**src/rtl/scmi_mbox_pkg.sv**
```systemverilog
// Shared definitions for the SCMI mailbox initiator: shared-memory layout,
// FSM state encoding, error codes and the default register-bus types.
package scmi_mbox_pkg;

    localparam logic [31:0] OFF_CHAN_STATUS = 32'h0000_0004;
    localparam logic [31:0] OFF_FLAGS       = 32'h0000_0010;
    localparam logic [31:0] OFF_LENGTH      = 32'h0000_0014;
    localparam logic [31:0] OFF_HEADER      = 32'h0000_0018;
    localparam logic [31:0] OFF_PAYLOAD     = 32'h0000_001C;

    localparam int unsigned STATUS_FREE_BIT  = 0;
    localparam int unsigned STATUS_ERROR_BIT = 1;

    typedef enum logic [3:0] {
        IDLE, POLL_FREE, WR_FLAGS, WR_LEN, WR_HDR, WR_PLD, SET_BUSY,
        RING, WAIT_IRQ, ACK_IRQ, RD_LEN, RD_HDR, RD_PLD, RESP
    } state_e;

    typedef enum logic [1:0] {
        ERR_OK      = 2'd0,
        ERR_BUS     = 2'd1,
        ERR_TIMEOUT = 2'd2,
        ERR_TRUNC   = 2'd3
    } err_e;

    typedef struct packed {
        logic [63:0] addr;
        logic        write;
        logic [31:0] wdata;
        logic [3:0]  wstrb;
        logic        valid;
    } mbox_reg_req_t;

    typedef struct packed {
        logic [31:0] rdata;
        logic        error;
        logic        ready;
    } mbox_reg_rsp_t;

    function automatic logic [31:0] payload_off(input logic [31:0] idx);
        return OFF_PAYLOAD + (idx << 2);
    endfunction

endpackage

```
**src/rtl/scmi_mbox_initiator.sv**
```systemverilog
// SCMI shared-memory mailbox initiator: posts a command into the channel,
// rings the doorbell, waits for completion and reads back the response.
module scmi_mbox_initiator
    import scmi_mbox_pkg::*;
#(
    parameter int unsigned           AddrWidth        = 64,
    parameter logic [AddrWidth-1:0]  BaseAddr         = {AddrWidth{1'b0}},
    parameter logic [31:0]           DoorbellOffset   = 32'h0000_0020,
    parameter logic [31:0]           CompletionOffset = 32'h0000_0024,
    parameter int unsigned           MaxWords         = 8,
    parameter int unsigned           TimeoutCycles    = 65535,
    parameter type                   reg_req_t        = scmi_mbox_pkg::mbox_reg_req_t,
    parameter type                   reg_rsp_t        = scmi_mbox_pkg::mbox_reg_rsp_t,
    localparam int unsigned          LenW             = $clog2(MaxWords + 1)
) (
    input  logic                        clk_i,
    input  logic                        rst_ni,
    input  logic                        cmd_valid_i,
    output logic                        cmd_ready_o,
    input  logic [31:0]                 cmd_hdr_i,
    input  logic [LenW-1:0]             cmd_len_i,
    input  logic [MaxWords-1:0][31:0]   cmd_payload_i,
    output reg_req_t                    reg_req_o,
    input  reg_rsp_t                    reg_rsp_i,
    input  logic                        irq_completion_i,
    output logic                        rsp_valid_o,
    input  logic                        rsp_ready_i,
    output logic [31:0]                 rsp_hdr_o,
    output logic [LenW-1:0]             rsp_len_o,
    output logic [MaxWords-1:0][31:0]   rsp_payload_o,
    output logic [1:0]                  rsp_err_o
);

    state_e                     state_r, state_s;
    logic [31:0]                cmd_hdr_r;
    logic [LenW-1:0]            cmd_len_r;
    logic [MaxWords-1:0][31:0]  cmd_pld_r;
    logic                       cmd_take_s;
    logic [LenW-1:0]            idx_r, idx_s;
    logic [31:0]                wait_cnt_r, wait_cnt_s;
    logic [LenW-1:0]            rd_words_r, rd_words_s;
    logic                       trunc_r, trunc_s;
    logic [31:0]                words_raw_s;

    logic                       req_valid_r, req_valid_s;
    logic                       req_write_r, req_write_s;
    logic [AddrWidth-1:0]       req_addr_r, req_addr_s;
    logic [31:0]                req_off_s;
    logic [31:0]                req_wdata_r, req_wdata_s;
    logic [31:0]                pld_word_s;

    logic                       rsp_valid_r;
    logic [31:0]                rsp_hdr_r, rsp_hdr_s;
    logic [LenW-1:0]            rsp_len_r, rsp_len_s;
    logic [MaxWords-1:0][31:0]  rsp_pld_r, rsp_pld_s;
    err_e                       rsp_err_r, rsp_err_s;

    logic                       xfer_s;

    assign xfer_s      = req_valid_r & reg_rsp_i.ready;
    assign words_raw_s = (reg_rsp_i.rdata < 32'd4) ? 32'd0 : ((reg_rsp_i.rdata - 32'd4) >> 2);

    // Next-state, sequencing counters and response datapath.
    always_comb begin
        state_s    = state_r;
        cmd_take_s = 1'b0;
        idx_s      = idx_r;
        wait_cnt_s = wait_cnt_r;
        rd_words_s = rd_words_r;
        trunc_s    = trunc_r;
        rsp_hdr_s  = rsp_hdr_r;
        rsp_len_s  = rsp_len_r;
        rsp_pld_s  = rsp_pld_r;
        rsp_err_s  = rsp_err_r;

        case (state_r)
            IDLE: begin
                if (cmd_valid_i) begin
                    cmd_take_s = 1'b1;
                    state_s    = POLL_FREE;
                    idx_s      = {LenW{1'b0}};
                    wait_cnt_s = 32'd0;
                    rd_words_s = {LenW{1'b0}};
                    trunc_s    = 1'b0;
                    rsp_hdr_s  = 32'd0;
                    rsp_len_s  = {LenW{1'b0}};
                    rsp_pld_s  = {(MaxWords*32){1'b0}};
                    rsp_err_s  = ERR_OK;
                end else begin
                    state_s = IDLE;
                end
            end
            POLL_FREE: state_s = (xfer_s && reg_rsp_i.rdata[STATUS_FREE_BIT]) ? WR_FLAGS : POLL_FREE;
            WR_FLAGS:  state_s = xfer_s ? WR_LEN : WR_FLAGS;
            WR_LEN:    state_s = xfer_s ? WR_HDR : WR_LEN;
            WR_HDR: begin
                if (xfer_s) begin
                    state_s = (cmd_len_r == {LenW{1'b0}}) ? SET_BUSY : WR_PLD;
                    idx_s   = {LenW{1'b0}};
                end else begin
                    state_s = WR_HDR;
                end
            end
            WR_PLD: begin
                if (xfer_s && (idx_r == cmd_len_r - LenW'(1))) begin
                    state_s = SET_BUSY;
                end else if (xfer_s) begin
                    idx_s = idx_r + LenW'(1);
                end else begin
                    state_s = WR_PLD;
                end
            end
            SET_BUSY: state_s = xfer_s ? RING : SET_BUSY;
            RING: begin
                if (xfer_s) begin
                    state_s    = WAIT_IRQ;
                    wait_cnt_s = 32'd0;
                end else begin
                    state_s = RING;
                end
            end
            WAIT_IRQ: begin
                if (irq_completion_i) begin
                    state_s = ACK_IRQ;
                end else if (wait_cnt_r >= 32'(TimeoutCycles) - 32'd1) begin
                    state_s   = RESP;
                    rsp_err_s = ERR_TIMEOUT;
                end else begin
                    wait_cnt_s = wait_cnt_r + 32'd1;
                end
            end
            ACK_IRQ: state_s = xfer_s ? RD_LEN : ACK_IRQ;
            RD_LEN: begin
                if (xfer_s) begin
                    state_s    = RD_HDR;
                    trunc_s    = (words_raw_s > 32'(MaxWords));
                    rd_words_s = trunc_s ? LenW'(MaxWords) : LenW'(words_raw_s);
                end else begin
                    state_s = RD_LEN;
                end
            end
            RD_HDR: begin
                if (xfer_s) begin
                    rsp_hdr_s = reg_rsp_i.rdata;
                    idx_s     = {LenW{1'b0}};
                    state_s   = (rd_words_r == {LenW{1'b0}}) ? RESP : RD_PLD;
                    rsp_err_s = trunc_r ? ERR_TRUNC : ERR_OK;
                end else begin
                    state_s = RD_HDR;
                end
            end
            RD_PLD: begin
                if (xfer_s) begin
                    for (int i = 0; i < int'(MaxWords); i++) begin
                        rsp_pld_s[i] = (idx_r == LenW'(i)) ? reg_rsp_i.rdata : rsp_pld_r[i];
                    end
                    rsp_len_s = rsp_len_r + LenW'(1);
                    idx_s     = idx_r + LenW'(1);
                    state_s   = (idx_r == rd_words_r - LenW'(1)) ? RESP : RD_PLD;
                    rsp_err_s = trunc_r ? ERR_TRUNC : ERR_OK;
                end else begin
                    state_s = RD_PLD;
                end
            end
            RESP:    state_s = rsp_ready_i ? IDLE : RESP;
            default: state_s = IDLE;
        endcase

        // A bus error aborts whatever transaction was in flight and discards its data.
        if (xfer_s && reg_rsp_i.error) begin
            state_s   = RESP;
            rsp_err_s = ERR_BUS;
            rsp_hdr_s = rsp_hdr_r;
            rsp_len_s = rsp_len_r;
            rsp_pld_s = rsp_pld_r;
        end else begin
            rsp_err_s = rsp_err_s;
        end
    end

    // Register-bus request for the state being entered, so outputs come straight from flops.
    always_comb begin
        req_valid_s = 1'b1;
        req_write_s = 1'b0;
        req_off_s   = 32'd0;
        req_wdata_s = 32'd0;
        pld_word_s  = 32'd0;
        for (int i = 0; i < int'(MaxWords); i++) begin
            pld_word_s = (idx_s == LenW'(i)) ? cmd_pld_r[i] : pld_word_s;
        end
        case (state_s)
            POLL_FREE: req_off_s = OFF_CHAN_STATUS;
            WR_FLAGS:  begin req_write_s = 1'b1; req_off_s = OFF_FLAGS;        req_wdata_s = 32'd1; end
            WR_LEN:    begin req_write_s = 1'b1; req_off_s = OFF_LENGTH;       req_wdata_s = (32'(cmd_len_r) + 32'd1) << 2; end
            WR_HDR:    begin req_write_s = 1'b1; req_off_s = OFF_HEADER;       req_wdata_s = cmd_hdr_r; end
            WR_PLD:    begin req_write_s = 1'b1; req_off_s = payload_off(32'(idx_s)); req_wdata_s = pld_word_s; end
            SET_BUSY:  begin req_write_s = 1'b1; req_off_s = OFF_CHAN_STATUS;  req_wdata_s = 32'd0; end
            RING:      begin req_write_s = 1'b1; req_off_s = DoorbellOffset;   req_wdata_s = 32'd1; end
            ACK_IRQ:   begin req_write_s = 1'b1; req_off_s = CompletionOffset; req_wdata_s = 32'd0; end
            RD_LEN:    req_off_s = OFF_LENGTH;
            RD_HDR:    req_off_s = OFF_HEADER;
            RD_PLD:    req_off_s = payload_off(32'(idx_s));
            default:   req_valid_s = 1'b0;
        endcase
        req_addr_s = BaseAddr + AddrWidth'(req_off_s);
    end

    // State, command latch, counters and registered outputs.
    always_ff @(posedge clk_i or negedge rst_ni) begin
        if (!rst_ni) begin
            state_r     <= IDLE;
            cmd_hdr_r   <= 32'd0;
            cmd_len_r   <= {LenW{1'b0}};
            cmd_pld_r   <= {(MaxWords*32){1'b0}};
            idx_r       <= {LenW{1'b0}};
            wait_cnt_r  <= 32'd0;
            rd_words_r  <= {LenW{1'b0}};
            trunc_r     <= 1'b0;
            req_valid_r <= 1'b0;
            req_write_r <= 1'b0;
            req_addr_r  <= {AddrWidth{1'b0}};
            req_wdata_r <= 32'd0;
            rsp_valid_r <= 1'b0;
            rsp_hdr_r   <= 32'd0;
            rsp_len_r   <= {LenW{1'b0}};
            rsp_pld_r   <= {(MaxWords*32){1'b0}};
            rsp_err_r   <= ERR_OK;
        end else begin
            state_r     <= state_s;
            if (cmd_take_s) begin
                cmd_hdr_r <= cmd_hdr_i;
                cmd_len_r <= (cmd_len_i > LenW'(MaxWords)) ? LenW'(MaxWords) : cmd_len_i;
                cmd_pld_r <= cmd_payload_i;
            end else begin
                cmd_hdr_r <= cmd_hdr_r;
                cmd_len_r <= cmd_len_r;
                cmd_pld_r <= cmd_pld_r;
            end
            idx_r       <= idx_s;
            wait_cnt_r  <= wait_cnt_s;
            rd_words_r  <= rd_words_s;
            trunc_r     <= trunc_s;
            req_valid_r <= req_valid_s;
            req_write_r <= req_write_s;
            req_addr_r  <= req_addr_s;
            req_wdata_r <= req_wdata_s;
            rsp_valid_r <= (state_s == RESP);
            rsp_hdr_r   <= rsp_hdr_s;
            rsp_len_r   <= rsp_len_s;
            rsp_pld_r   <= rsp_pld_s;
            rsp_err_r   <= rsp_err_s;
        end
    end

    // Drive the register-bus request struct from its flops.
    always_comb begin
        reg_req_o       = '0;
        reg_req_o.valid = req_valid_r;
        reg_req_o.write = req_write_r;
        reg_req_o.addr  = req_addr_r;
        reg_req_o.wdata = req_wdata_r;
        reg_req_o.wstrb = 4'hF;
    end

    assign cmd_ready_o   = (state_r == IDLE);
    assign rsp_valid_o   = rsp_valid_r;
    assign rsp_hdr_o     = rsp_hdr_r;
    assign rsp_len_o     = rsp_len_r;
    assign rsp_payload_o = rsp_pld_r;
    assign rsp_err_o     = rsp_err_r;

endmodule
```
**config.mk**
```make
export PLATFORM = asap7
export DESIGN_NAME = scmi_mbox_initiator
export DESIGN_NICKNAME = d
export VERILOG_FILES = /design/src/rtl/scmi_mbox_pkg.sv /design/src/rtl/scmi_mbox_initiator.sv
export SDC_FILE = /design/constraint.sdc
export NUM_CORES = 1
export LEC_CHECK = 0
export BUFFER_PORTS_ARGS = -buffer_cell BUFx2_ASAP7_75t_R
export CAP_MARGIN = 20
export CORE_UTILIZATION = 56
export CORNER = TC
export DETAILED_ROUTE_END_ITERATION = 10
export PLACE_DENSITY = 0.89
export SYNTH_ARGS = -nofsm -noshare
export SYNTH_HDL_FRONTEND = slang
export SYNTH_SLANG_ARGS = --single-unit
```
**constraint.sdc**
```tcl
# times in ps, capacitances in fF
create_clock -name clk_i -period 518 [get_ports clk_i]
set_input_delay 0 -clock clk_i [delete_from_list [all_inputs] [get_ports clk_i]]
set_output_delay 0 -clock clk_i [all_outputs]
set_load 2 [all_outputs]
```
==> results_dict.tcl, run 1 <==
set metrics [dict create \
    fin_tns_setup_ps -2087 \
    cts_tree "done" \
    clk_pin_slew_ps 18 \
    nets 6256 \
    worstSetupStartpointType "flip-flop" \
    layout_commonest_cell "BUFx2" \
    slew_headroom_pct -5.601 \
    crit_type "reg2reg" \
    ios 729 \
    final_cell_mix "2298 x BUFx2, 675 x TIEHIx1, 671 x DFFASRHQNx1, 522 x AO21x1, 472 x NOR2x1" \
    postRouteAntennaNets 0 \
    hp-class "in2reg" \
    drc 0 \
    power_uw 8474 \
    area_growth_pct 45.83 \
    finalCriticalPeriod_ps 569.1 \
    finalSetupViolCount 66 \
    instances_no_fill 6207 \
    synth_area_leaders "DFFASRHQNx1 55%, AO21x1 10%, NOR2x1 9.0%" \
    wire_per_inst_um 3.251 \
    async_flop_share_pct 100.0 \
    dp_hpwl_um 9880 \
    p_per_area_nw_per_um2 12670 \
    fin_crit_sh_pct 109.9 \
    die-area_um2 937.3 \
    fp.dieH_um 30.62 \
    cp_max_fo 169 \
    synth.distinct_cells 40 \
    max_clock_freq_ghz 1.757 \
    synth_ff_type "DFFASRHQNx1" \
    cts_buffers 36 \
    cts.sinks 671 \
    die_x_um 30.62 \
    synth_top_area_share_pct 55.47 \
    worst_slack_ps -51.15 \
    syn_area_um2 458.6 \
    coreArea_um2 809.8 \
    skew_ps 12.38 \
    port_buffers 665 \
    endpoint_kind "flip-flop" \
    ys_seq_elements 671 \
    ys_warn_count 1 \
    tightestPinTransition_ps 337.9 \
    drv_slew 71 \
    arrival_ps 657 \
    dp_cells 4514 \
    routed_wl_um 20180 \
    initial_core_util_pct 56.62 \
    synth_area_per_cell_um2 0.1501 \
    htreeDepth 2 \
    required_ps 606 \
    syn_inst 3054 \
    place.gp.congestion 0.6198 \
    hold_viol_final 0 \
    overflow 0 \
    grt_max_degree 177 \
    status "finished, violations left" \
    grt.total_usage_pct 19.32 \
    vdd_drop_max_mv 6.191 \
    whs_ps 5.818 \
    drive_above_1_share_pct 47.07 \
    clock_latency_ps 99 \
    violations "max-slew violations, negative setup slack" \
    clock-root-buffer "BUFx8" \
    rows 105 \
    via_count 48510 \
    total_leakage_power_uw 0.4824 \
    grt_pass1_vias 36760 \
    via_per_inst 7.815 \
    antenna_cells 0 \
    drt_iter0_drc 1918 \
    drv_cap 0 \
    clockBufferDepth 3 \
    drt_first_pass_iters 5 \
    yosysSeqAreaShare_pct 55.47 \
    yosysTopAreaCell "DFFASRHQNx1" \
    grt_pass1_wl_um 22210 \
]
## worst paths after layout
path / slack [ps] / from / depth (start not counted) / end
hold / removal: 6 / cmd_valid_i / 6 / rsp_err_o[0]
setup reg to reg: -51 / state_r[2] / 8 / cmd_pld_r[138]
min in group asynchronous: 7 / rst_ni / 6 / cmd_pld_r[100]
max in group asynchronous: 418 / rst_ni / 6 / cmd_pld_r[219]
setup / recovery: -51 / state_r[2] / 8 / cmd_pld_r[138]
hold reg to reg: 58 / wait_cnt_r[26] / 1 / wait_cnt_r[26]
## power by group
part	internal, uW	switching [uW]
Clock	533	558
Sequential	2410	688
Combinational	2130	2150
Total	5070	3400
## layout make-up
class / instances / area, um2
clock inverter: 7 / 0.8456
inverter: 370 / 16.26
clock buffer: 50 / 13.02
fill: 2562 / 141.1
timing repair buffer: 2357 / 175.1
sequential: 671 / 254.4
tie: 734 / 32.11
tap: 263 / 7.669
multi-input combinational: 1755 / 169.3
## routing by layer
layer	part of all wire [%]	wire length, um	GRT usage, %	vias up
M5	13	2530	9.701	177
M3	47	9508	40.53	7865
M7	1.1	230	0.2798	-
M2	20	4060	37.44	23550
M1	-	-	-	14910
M6	0.56	114	0.04001	64
M4	19	3735	7.569	1943
## stage by stage
stage / setup slack, ps / utilization (%) / instance area, um2
global route: -60.32 / 82.57 / 668.7
CTS: 0.9651 / 75.99 / 615.4
detailed placement: -34.60 / 66.00 / 534.5
floorplan: 21.34 / - / 490.6
global placement: -21.68 / 66.00 / 534.5
finish: -51.15 / 82.57 / 668.7
## cells by family after synthesis
family | synth area share, %
xor+xnor | 0.7695
fa+ha+maj | 0.02862
buf+inv | 7.637
other cells | 0.01908
simple gates | 16.56
flops | 55.47
compound gates | 19.52
## synth_stat cells (all sizes together), types with 2 or more instances
cell type / instances
BUF: 256
OAI21: 15
DFFASRHQN: 671
AO32: 5
NOR2: 472
OA211: 23
XNOR2: 15
AND3: 39
OR2: 47
AOI21: 26
OA33: 6
AO21: 526
AO22: 34
OR5: 8
NAND2: 121
AO221: 6
AND2: 59
OR3: 44
AOI22: 12
AND4: 27
AND5: 11
INV: 370
XOR2: 7
OR4: 20
OAI22: 11
OA22: 40
OA222: 23
OA21: 151
NAND3: 2
## critical path: stages, from the launching register on
cell	delay, ps
DFFASRHQNx1	61
BUFx3	30
AND3x1	48
AND3x2	38
BUFx10	46
BUFx12f	63
NOR2x1	48
AO21x1	36
BUFx2	25
## registers in the layout, summed over array words and instances, names as in the netlist
name,cells
cmd_hdr_r,32
cmd_len_r,4
cmd_pld_r,256
idx_r,4
rd_words_r,4
req_addr_r,5
req_valid_r,1
req_wdata_r,32
req_write_r,1
rsp_err_o,2
rsp_hdr_o,32
rsp_len_o,4
rsp_payload_o,256
rsp_valid_o,1
state_r,4
trunc_r,1
wait_cnt_r,32
## repair_timing
item	4_1_cts	5_1_grt
hold buffers	915	715
endpoints found under the setup margin	32	167
gates cloned	0	1
pin swaps	1	1
hold endpoints to repair	706	573
setup buffers	1	4
Note: power is estimated with default switching activity, not from simulation.
==> run 2: changes to the inputs <==
Settings changed: PLACE_DENSITY 0.89 to 0.87.
==> run 2 against run 1 <==
The flow finishes with violations (negative hold slack, max-slew violations, negative setup slack); combinational power hardly changed; count of clock-buffer cells in the layout increased by 10; global-route usage increased by 0.15 points; via count up 0.18%; critical path type unchanged; setup slack worse by 35 ps; wire length up 0.69%; design area is 0.44% higher; sequential share of layout area down 0.17 points.
==> results_dict.tcl, run 2 (same netlist as run 1, synthesis figures left out) <==
set metrics [dict create \
    ff_latch_area_um2 254.4 \
    drt_first_pass_iters 5 \
    worst_path_max_delay_cell "BUFx10" \
    status "finished, violations left" \
    fp.dieH_um 30.62 \
    crit_type "reg2reg" \
    clock_latency_ps 99 \
    n_fill_cell 2543 \
    instances_no_fill 6225 \
    crit_buf_inv 4 \
    initial_core_util_pct 56.62 \
    ios 729 \
    cts_buffers 37 \
    max_clock_freq_ghz 1.655 \
    antenna_cells 0 \
    die_x_um 30.62 \
    rows 105 \
    dpl-instance-area_um2 534.7 \
    route.m3.wl_um 9567 \
    via_count 48600 \
    pre_cts_slack_ps -5.852 \
    worstSetupStartpointType "flip-flop" \
    worst_slack_ps -86.33 \
    skew_ps 11.51 \
    vdd_drop_max_mv 5.579 \
    total_leakage_power_uw 0.4861 \
    clock-root-buffer "BUFx8" \
    place.gp.congestion 0.6188 \
    dr_wl_m4_um 3802 \
    die-area_um2 937.3 \
    multi_input_area_um2 169.4 \
    area_growth_pct 46.47 \
    grt.total_usage_pct 19.46 \
    critical-path-max-stage-delay_ps 85 \
    drt_iter0_drc 1934 \
    required_ps 610 \
    cp_common_cell "BUFx10" \
    tightestPinTransition_ps 451.3 \
    final_cell_mix "2303 x BUFx2, 675 x TIEHIx1, 671 x DFFASRHQNx1, 522 x AO21x1, 472 x NOR2x1" \
    hold_viol_final 2 \
    worst_path_dominant_cell_family "buffers and inverters" \
    cts.sinks 671 \
    drive_above_1_share_pct 47.20 \
    drv_slew 274 \
    cp_max_fo 143 \
    whs_ps -1.270 \
    postRouteAntennaNets 0 \
    grt_max_degree 161 \
    dp_cells 4514 \
    drc 0 \
    clockBufferDepth 3 \
    drt-m2-wl_um 4105 \
    grt_pass1_wl_um 22370 \
    fin_crit_sh_pct 116.7 \
    final_core_util_pct 82.93 \
    coreArea_um2 809.8 \
    port_buffers 665 \
    layout_commonest_cell "BUFx2" \
    clk_pin_slew_ps 21 \
    grt_pass1_vias 36390 \
    crit_path_cell_trace "BUFx3, AND3x1, AND3x2, BUFx10, BUFx10, NOR2x1, AO21x1, BUFx2" \
    drv_cap 0 \
    wire_per_inst_um 3.264 \
    hp-class "in2async" \
    htreeDepth 2 \
    finalCriticalPeriod_ps 604.3 \
    p_per_area_nw_per_um2 12790 \
    nets 6264 \
    routed_wl_um 20320 \
    finalSetupViolCount 208 \
    final_area_um2 671.6 \
    slew_headroom_pct -41.03 \
    endpoint_kind "flip-flop" \
    dp_hpwl_um 9756 \
    via_per_inst 7.806 \
    overflow 0 \
    violations "negative hold slack, max-slew violations, negative setup slack" \
    arrival_ps 697 \
    cts_tree "done" \
]
run 2: report_power, final:
part	total [uW]	leakage [uW]	switching [uW]	internal, uW
Combinational	4310	0.351	2170	2140
Sequential	3090	0.111	682	2410
Clock	1190	0.0243	578	614
run 2: area by class of cell:
cell class,count,area share [%]
Clock buffer,60,2.247
Tap cell,263,1.142
Timing Repair Buffer,2364,26.16
Inverter,370,2.418
Multi-Input combinational cell,1755,25.22
Tie cell,734,4.780
Sequential cell,671,37.87
Clock inverter,8,0.1628
run 2: repair_timing:
item,CTS,global route
hold buffers,918,717
setup buffers,1,6
gates cloned,0,0
endpoints found under the setup margin,22,122
pin swaps,1,1
endpoints found under the hold margin,740,574
run 2: layer usage:
layer / up-vias / global-route usage, % / share of wire [%]
M7: - / 0.2977 / 0.43
M2: 23650 / 38.51 / 20
M4: 2024 / 7.557 / 19
M5: 128 / 9.389 / 13
M1: 14940 / - / -
M6: 24 / 0.09336 / 0.36
M3: 7837 / 40.53 / 47
run 2: tightest hold or removal path, delay by kind of cell:
kind	cells	cell delay, ps
buffers and inverters	6	125
run 2: worst paths after layout:
path | startpoint | to | slack (ps) | cells past startpoint
setup / recovery | state_r[2] | cmd_hdr_r[7] | -86 | 8
hold / removal | rst_ni | cmd_pld_r[156] | -1 | 6
setup reg to reg | state_r[2] | cmd_hdr_r[7] | -86 | 8
hold reg to reg | wait_cnt_r[26] | wait_cnt_r[26] | 58 | 1
max in group asynchronous | rst_ni | rsp_payload_o[195] | 341 | 8
min in group clk_i | reg_rsp_i[29] | rsp_hdr_o[27] | 1 | 6
run 2: per-stage QoR:
step           power, uW  hold slack [ps]  setup TNS [ps]
6_report            8590           -1.270           -7795
5_1_grt             8651            1.137           -1384
4_1_cts             7957           -72.06               0
3_5_place_dp        6335            17.25          -54.52
3_3_place_gp        6282            16.71               0
2_1_floorplan       5438           -21.16               0
